**src/rtl/hba_seq_pkg.sv**
```systemverilog
// Shared opcodes, FSM encodings and command field layout for the HBA master sequencer.
// Command word, MSB first: {op, core, reg, data, mask}.
package hba_seq_pkg;

  localparam int unsigned OpWidth      = 3;
  localparam int unsigned MaskFieldLsb = 0;

  typedef enum logic [2:0] {
    OpEnd   = 3'd0,
    OpWrite = 3'd1,
    OpRead  = 3'd2,
    OpPoll  = 3'd3,
    OpWait  = 3'd4
  } op_e;

  typedef enum logic [2:0] {
    StIdle,
    StFetch,
    StDecode,
    StXfer,
    StDelay,
    StDone,
    StError
  } seq_state_e;

  typedef enum logic [1:0] {
    MstIdle,
    MstReq,
    MstXfer
  } mst_state_e;

  function automatic int unsigned data_field_lsb(int unsigned dbus_width);
    return dbus_width;
  endfunction

  // The reg field sits directly above data; core sits above reg, so {core, reg} is the bus address.
  function automatic int unsigned reg_field_lsb(int unsigned dbus_width);
    return 2 * dbus_width;
  endfunction

  function automatic int unsigned op_field_lsb(int unsigned dbus_width, int unsigned addr_width);
    return 2 * dbus_width + addr_width;
  endfunction

endpackage

```
**src/rtl/hba_master.sv**
```systemverilog
// Single-transaction HBA bus master: request, wait for grant, drive the cycle until xferack.
// Bus outputs are all zero whenever no transaction is in flight.
module hba_master
  import hba_seq_pkg::*;
#(
  parameter int unsigned AddrWidth = 12,
  parameter int unsigned DataWidth = 8
) (
  input  logic                 clk_i,
  input  logic                 rst_i,
  input  logic                 app_en_strobe_i,
  input  logic                 app_rnw_i,
  input  logic [AddrWidth-1:0] app_addr_i,
  input  logic [DataWidth-1:0] app_wdata_i,
  output logic                 app_valid_o,
  output logic [DataWidth-1:0] app_rdata_o,
  output logic                 hba_mrequest_o,
  input  logic                 hba_mgrant_i,
  output logic [AddrWidth-1:0] hba_abus_o,
  output logic                 hba_rnw_o,
  output logic                 hba_select_o,
  output logic [DataWidth-1:0] hba_dbus_o,
  input  logic                 hba_xferack_i,
  input  logic [DataWidth-1:0] hba_dbus_i
);

  mst_state_e           state_q, state_d;
  logic [AddrWidth-1:0] addr_q;
  logic [DataWidth-1:0] wdata_q;
  logic [DataWidth-1:0] rdata_q;
  logic                 rnw_q;
  logic                 valid_q;
  logic                 xfer_done;

  assign xfer_done = (state_q == MstXfer) && hba_xferack_i;

  always_comb begin
    state_d = state_q;
    case (state_q)
      MstIdle: if (app_en_strobe_i) state_d = MstReq;
      MstReq:  if (hba_mgrant_i)    state_d = MstXfer;
      MstXfer: if (hba_xferack_i)   state_d = MstIdle;
      default: state_d = MstIdle;
    endcase
  end

  // Active-high reset so the bus drops as soon as the system reset is asserted.
  always_ff @(posedge clk_i or posedge rst_i) begin
    if (rst_i) begin
      state_q <= MstIdle;
      addr_q  <= '0;
      wdata_q <= '0;
      rdata_q <= '0;
      rnw_q   <= 1'b0;
      valid_q <= 1'b0;
    end else begin
      state_q <= state_d;
      valid_q <= xfer_done;
      if ((state_q == MstIdle) && app_en_strobe_i) begin
        addr_q  <= app_addr_i;
        wdata_q <= app_wdata_i;
        rnw_q   <= app_rnw_i;
      end
      if (xfer_done && rnw_q) begin
        rdata_q <= hba_dbus_i;
      end
    end
  end

  assign app_valid_o    = valid_q;
  assign app_rdata_o    = rdata_q;
  assign hba_mrequest_o = (state_q != MstIdle);
  assign hba_select_o   = (state_q == MstXfer);
  assign hba_abus_o     = hba_select_o ? addr_q : '0;
  assign hba_rnw_o      = hba_select_o & rnw_q;
  assign hba_dbus_o     = (hba_select_o && !rnw_q) ? wdata_q : '0;

endmodule

```
**src/rtl/hba_master_seq.sv**
```systemverilog
// Command-ROM driven sequencer issuing WRITE/READ/POLL/WAIT operations over the HBA master port.
// Sequencing lives here; the bus handshake is delegated to hba_master.
module hba_master_seq
  import hba_seq_pkg::*;
#(
  parameter int unsigned DBUS_WIDTH        = 8,
  parameter int unsigned PERIPH_ADDR_WIDTH = 4,
  parameter int unsigned REG_ADDR_WIDTH    = 8,
  parameter int unsigned PC_WIDTH          = 6,
  parameter int unsigned POLL_LIMIT        = 255,
  localparam int unsigned ADDR_WIDTH       = PERIPH_ADDR_WIDTH + REG_ADDR_WIDTH,
  localparam int unsigned CMD_WIDTH        = OpWidth + ADDR_WIDTH + 2 * DBUS_WIDTH
) (
  input  logic                  hba_clk,
  input  logic                  hba_reset_n,
  input  logic [DBUS_WIDTH-1:0] hba_dbus,
  input  logic                  hba_xferack,
  input  logic                  hba_mgrant,
  output logic                  hba_mrequest,
  output logic [ADDR_WIDTH-1:0] hba_abus_master,
  output logic                  hba_rnw_master,
  output logic                  hba_select_master,
  output logic [DBUS_WIDTH-1:0] hba_dbus_master,
  input  logic                  seq_start,
  output logic [PC_WIDTH-1:0]   seq_pc,
  input  logic [CMD_WIDTH-1:0]  seq_cmd,
  output logic                  seq_busy,
  output logic                  seq_done,
  output logic                  seq_error,
  output logic [DBUS_WIDTH-1:0] seq_rdata
);

  localparam int unsigned DataLsb = data_field_lsb(DBUS_WIDTH);
  localparam int unsigned RegLsb  = reg_field_lsb(DBUS_WIDTH);
  localparam int unsigned OpLsb   = op_field_lsb(DBUS_WIDTH, ADDR_WIDTH);
  localparam int unsigned PollW   = (POLL_LIMIT > 1) ? $clog2(POLL_LIMIT) : 1;

  localparam logic [PollW-1:0]      PollLast = PollW'(POLL_LIMIT - 1);
  localparam logic [PollW-1:0]      PollOne  = PollW'(1);
  localparam logic [PC_WIDTH-1:0]   PcMax    = '1;
  localparam logic [PC_WIDTH-1:0]   PcOne    = PC_WIDTH'(1);
  localparam logic [DBUS_WIDTH-1:0] CntOne   = DBUS_WIDTH'(1);

  logic [1:0]            rst_sync_q;
  logic                  rst_n_sync;
  seq_state_e            state_q, state_d;
  logic [PC_WIDTH-1:0]   pc_q, pc_d;
  logic [CMD_WIDTH-1:0]  cmd_q, cmd_d;
  logic [DBUS_WIDTH-1:0] wait_cnt_q, wait_cnt_d;
  logic [PollW-1:0]      poll_cnt_q, poll_cnt_d;
  logic [DBUS_WIDTH-1:0] rdata_q, rdata_d;
  logic                  start_q;
  logic                  start_rise;
  logic                  advance;
  logic                  app_en_strobe;
  logic                  app_valid_out;
  logic [DBUS_WIDTH-1:0] app_rdata;
  op_e                   op;
  logic [ADDR_WIDTH-1:0] cmd_addr;
  logic [DBUS_WIDTH-1:0] cmd_data;
  logic [DBUS_WIDTH-1:0] cmd_mask;
  logic                  poll_match;

  // Assertion is asynchronous; release is retimed through two flops.
  always_ff @(posedge hba_clk or negedge hba_reset_n) begin
    if (!hba_reset_n) begin
      rst_sync_q <= 2'b00;
    end else begin
      rst_sync_q <= {rst_sync_q[0], 1'b1};
    end
  end
  assign rst_n_sync = rst_sync_q[1];

  assign op         = op_e'(cmd_q[OpLsb +: OpWidth]);
  assign cmd_addr   = cmd_q[RegLsb +: ADDR_WIDTH];
  assign cmd_data   = cmd_q[DataLsb +: DBUS_WIDTH];
  assign cmd_mask   = cmd_q[MaskFieldLsb +: DBUS_WIDTH];
  assign poll_match = ((app_rdata ^ cmd_data) & cmd_mask) == '0;
  assign start_rise = seq_start & ~start_q;

  always_comb begin
    state_d       = state_q;
    pc_d          = pc_q;
    cmd_d         = cmd_q;
    wait_cnt_d    = wait_cnt_q;
    poll_cnt_d    = poll_cnt_q;
    rdata_d       = rdata_q;
    app_en_strobe = 1'b0;
    advance       = 1'b0;

    case (state_q)
      StIdle, StDone, StError: begin
        if (start_rise) begin
          pc_d    = '0;
          state_d = StFetch;
        end
      end
      StFetch: begin
        cmd_d   = seq_cmd;
        state_d = StDecode;
      end
      StDecode: begin
        poll_cnt_d = '0;
        unique case (op)
          OpWrite, OpRead, OpPoll: begin
            app_en_strobe = 1'b1;
            state_d       = StXfer;
          end
          OpWait: begin
            wait_cnt_d = cmd_data;
            state_d    = StDelay;
          end
          OpEnd:   state_d = StDone;
          default: state_d = StError;
        endcase
      end
      StXfer: begin
        if (app_valid_out) begin
          if (op != OpWrite) begin
            rdata_d = app_rdata;
          end
          if (op != OpPoll || poll_match) begin
            advance = 1'b1;
          end else if (poll_cnt_q == PollLast) begin
            state_d = StError;
          end else begin
            // Re-issue the same POLL read; only one transaction is ever outstanding.
            poll_cnt_d    = poll_cnt_q + PollOne;
            app_en_strobe = 1'b1;
          end
        end
      end
      StDelay: begin
        if (wait_cnt_q == '0) begin
          advance = 1'b1;
        end else begin
          wait_cnt_d = wait_cnt_q - CntOne;
        end
      end
      default: state_d = StIdle;
    endcase

    // Running off the end of the ROM is a fault; pc stays on the last command.
    if (advance) begin
      if (pc_q == PcMax) begin
        state_d = StError;
      end else begin
        pc_d    = pc_q + PcOne;
        state_d = StFetch;
      end
    end
  end

  always_ff @(posedge hba_clk or negedge rst_n_sync) begin
    if (!rst_n_sync) begin
      state_q    <= StIdle;
      pc_q       <= '0;
      cmd_q      <= '0;
      wait_cnt_q <= '0;
      poll_cnt_q <= '0;
      rdata_q    <= '0;
      start_q    <= 1'b0;
    end else begin
      state_q    <= state_d;
      pc_q       <= pc_d;
      cmd_q      <= cmd_d;
      wait_cnt_q <= wait_cnt_d;
      poll_cnt_q <= poll_cnt_d;
      rdata_q    <= rdata_d;
      start_q    <= seq_start;
    end
  end

  assign seq_pc    = pc_q;
  assign seq_rdata = rdata_q;
  assign seq_done  = (state_q == StDone);
  assign seq_error = (state_q == StError);
  assign seq_busy  = (state_q == StFetch) || (state_q == StDecode) ||
                     (state_q == StXfer)  || (state_q == StDelay);

  hba_master #(
    .AddrWidth (ADDR_WIDTH),
    .DataWidth (DBUS_WIDTH)
  ) u_hba_master (
    .clk_i           (hba_clk),
    .rst_i           (~hba_reset_n),
    .app_en_strobe_i (app_en_strobe),
    .app_rnw_i       (op != OpWrite),
    .app_addr_i      (cmd_addr),
    .app_wdata_i     (cmd_data),
    .app_valid_o     (app_valid_out),
    .app_rdata_o     (app_rdata),
    .hba_mrequest_o  (hba_mrequest),
    .hba_mgrant_i    (hba_mgrant),
    .hba_abus_o      (hba_abus_master),
    .hba_rnw_o       (hba_rnw_master),
    .hba_select_o    (hba_select_master),
    .hba_dbus_o      (hba_dbus_master),
    .hba_xferack_i   (hba_xferack),
    .hba_dbus_i      (hba_dbus)
  );

endmodule

```
**config.mk**
```make
export PLATFORM = asap7
export DESIGN_NAME = hba_master_seq
export DESIGN_NICKNAME = d
export VERILOG_FILES = /design/src/rtl/hba_seq_pkg.sv /design/src/rtl/hba_master.sv /design/src/rtl/hba_master_seq.sv
export SDC_FILE = /design/constraint.sdc
export NUM_CORES = 1
export LEC_CHECK = 0
export BUFFER_PORTS_ARGS = -buffer_cell BUFx2_ASAP7_75t_R
export CAP_MARGIN = 20
export CORE_MARGIN = 2
export CORE_UTILIZATION = 45
export CORNER = WC
export DETAILED_ROUTE_END_ITERATION = 16
export PLACE_DENSITY = 0.69
export SLEW_MARGIN = 20
export SYNTH_ARGS = -nofsm -noshare
export SYNTH_HDL_FRONTEND = slang
export SYNTH_SLANG_ARGS = --single-unit
```
**constraint.sdc**
```tcl
# times in ps, capacitances in fF
create_clock -name hba_clk -period 516 [get_ports hba_clk]
set_clock_uncertainty 10 [all_clocks]
set_input_delay 51.6 -clock hba_clk [delete_from_list [all_inputs] [get_ports hba_clk]]
set_output_delay 51.6 -clock hba_clk [all_outputs]
set_load 2 [all_outputs]
```
==> metrics.md <==
| Metric | Value |
|---|---|
| Status | finished, final reports clean |
| Crit path capture type | register |
| Final worst path period need | a little over 500 ps |
| Crit-path max cell delay | ~100 ps |
| M3 wire length | 854 µm |
| H-tree depth | 3 |
| CP Buf/Inv Count | 1 |
| XOR/XNOR share of the synthesized area | 0.0309 |
| Post-DP HPWL | ~1.2 mm |
| Mean Syn Cell Area | between 0.15 and 0.2 µm² |
| Critical path's top delay family | simple AND/OR/NAND/NOR gates |
| CTS buffer count | 9 |
| Adder-cell share of the synthesized area | 0 |
| Most numerous cell in the Yosys netlist | DFFASRHQNx1 |
| Hold Vio Cnt, Final | 0 |
| Vias in the first global route | 5,200 |
| Post-route clock period utilization | 0.990 |
| N_diodes | 0 |
| Crit path DAT | 597 ps |
| Top cells by area, synth | DFFASRHQNx1 52%, NOR2x1 6.7%, AO21x1 5.7% |
| Number of max-cap violations | 0 |
| # IOs | 84 |
| Max IR drop VDD | between 2 and 2.5 mV |
| Slew headroom | 0.258 |
| Crit path launch | u_hba_master.app_rdata_o[3] |
| Worst-path fanout max | 6 |
| Maximum clock insertion buffer count | 2 |
| CTS tree | built |
| Die Area | 279 µm² |
| Hold Path Class | in2reg |
| PD cells | between 8000 and 9000 mW/mm² |
| Post-Synthesis Cells | roughly 480 |
| Setup Viol. Count Final | 0 |
| Cell variety after synth | 34 |
| Post-synthesis simple-gate area fraction | 0.223 |
| Compound-gate portion of the synthesized area | 0.172 |
| Reg clk slew, reported paths | 48 ps |
| Unrepaired setup endpoints after global routing | true |
| 1st-pass router iterations | 4 |
| Cells on worst reg2reg path | 8 |
| Grt ovf | 0 |
| Peak Freq | just under 2000 MHz |
| Worst-path cell chain | XNOR2x2 -> OA22x2 -> AND4x2 -> BUFx6f -> OR5x1 -> AO32x2 -> OR4x1 -> AND2x2 |
| M4 Wirelength | ~160 µm |
| Clock sink count | slightly below 100 |
| Place WS | -6.48 ps |
| WS Path Type | reg2reg |
| Final net count | 843 |
| Hold path start | seq_cmd[27] |
| Synth warnings | 1 |
| Routed WL per cell | 1.87 µm |
| Site row count | 46 |
| Levels on crit path | 8 |
| Dominant synthesized flop cell | DFFASRHQNx1 |
| Routed Antenna Nets | 0 |
| Least-Margin Pin Slew | between 200 and 250 ps |
| Via-per-instance ratio | between 6 and 7 |
| Slew Limit Fails | 0 |
| Drt total wl | ~1.7 mm |
| Starting DRT DRC Count | 129 |
| M2 Wirelength | 619 µm |
| Startpoint Class | register |
| Synth top cells by count | 99 x DFFASRHQNx1, 56 x NOR2x1, 47 x AO21x1 |
| Setup_tns | 0 ps |
| Clk root buf | BUFx4 |
| Worst skew pair latency | roughly 100 ps |
| First-pass GRT wire length | approximately 2.6 mm |
| Vias post-DR | 5,630 |
| Fraction of registers with async set/reset | 1.00 |
| Sequential fraction of the synthesis area | 0.516 |
| Area delta synth->final | 35.0% |
| Yosys top cell by area | DFFASRHQNx1 |
| Mapped cell area | approximately 73 µm² |
| GRT Resource Usage Total | 0.0713 |
| Die height | roughly 17 µm |
| RD Place Congestion | just under 0.6 |
| Hold Path Cell Cnt | 4 |
| Core area | about 160 µm² |
| CP max-delay cell | DFFASRHQNx1 |
| Largest net degree at the start of global routing | between 40 and 50 |
| Post-synthesis register bit count | 99 |
| Worst setup margin | 4.96 ps |
| Final core utilization | 0.625 |
| Initial Util | 0.463 |
| # DRC | 0 |
| Worst r2r src | u_hba_master.app_rdata_o[3] |
| Required @ worst endpoint | approximately 600 ps |
| Share of the synthesized area in the top cell type | 0.516 |
| Main combinational cell family by area after synthesis | simple AND/OR/NAND/NOR gates |
| Share of cells above drive strength 1 | 0.435 |
| Buffers on Ports | 83 |
| Die W | about 17 µm |
| Leakage | between 1000 and 1500 nW |
## report_power, final
part / leakage [nW] / switching (mW) / internal, mW
combinational: 757 / 0.217 / 0.224
sequential: 229 / 0.0574 / 0.277
clock: 28.3 / 0.0639 / 0.0369
## cells by family after synthesis
family / after synthesis
and+or+nand+nor: 176
AOI/OAI and AO/OA: 120
DFF: 99
buffers and inverters: 66
xor gates and xnor gates: 14
other: 1
## repair_timing
action | CTS | global route
gates cloned | 0 | 3
hold buffers | 82 | 4
pin swaps | 5 | 5
endpoints found under the hold margin | 77 | 9
resized for setup | 5 | 7
setup buffers | 4 | 9
endpoints found under the setup margin | 39 | 32
## sequential cells by signal, summed over array words and instances (netlist names), 6 cells and up
| signal | count |
|---|---|
| wait_cnt_q | 8 |
| poll_cnt_q | 8 |
| seq_rdata | 8 |
| u_hba_master.wdata_q | 8 |
| cmd_q | 31 |
| seq_pc | 6 |
| u_hba_master.addr_q | 12 |
| u_hba_master.app_rdata_o | 8 |
## final timing paths
| path | to | slack, ps |
|---|---|---|
| max reg2reg | state_q[0] | 5 |
| min in group asynchronous | rst_sync_q[0] | 19 |
| min reg2reg | rst_sync_q[1] | 58 |
| max | state_q[0] | 5 |
| max in group asynchronous | cmd_q[29] | 232 |
| min | cmd_q[27] | 17 |
## worst min-delay path, delay by kind of cell
family / cells / cell delay, ps
AO/OA/AOI/OAI: 1 / 30
buffers and inverters: 3 / 75
## through the flow
step           hold WS, ps  instances  cell area, µm²  total power, mW
2_1_floorplan         13.4        575            77.0            0.658
3_3_place_gp          53.1        776            87.4            0.740
3_5_place_dp          53.4        776            87.4            0.746
4_1_cts               1.52        878            96.0            0.860
5_1_grt               7.82        896            98.1            0.913
6_report              16.6        896            98.1            0.878
## area by class of cell
type | instances | area (µm²)
timing repair buffer | 235 | 17.7
clock inverter | 5 | 0.962
tie | 100 | 4.37
multi-input combinational | 313 | 31.8
inverter | 41 | 1.88
clock buffer | 11 | 1.17
sequential | 99 | 37.5
tap | 92 | 2.68
fill | 831 | 58.9
## cell usage in the layout, fill, tap and decap left out, types with 4 or more instances in the layout
cell type    count
XOR2x2           4
AOI21x1         22
NOR2x1          56
OA211x2          6
OR4x1            5
AND3x1          13
NOR3x1           4
OAI21x1          5
AO21x1          47
BUFx4            9
BUFx2          227
TIEHIx1        100
OR3x1           21
DFFASRHQNx1     99
XNOR2x2         10
OA22x2           4
BUFx6f           7
OA21x2          28
NAND2x1         31
AND2x2          30
INVx1           38
OR2x2            4
## layer usage
metal / track usage / part of all wire
M3: 0.152 / 0.51
M2: 0.148 / 0.37
M4: 0.0288 / 0.093
M5: 0.0167 / 0.026
M7: 0 / 0
M6: 0 / 0
(Power assumes the default switching activity.)
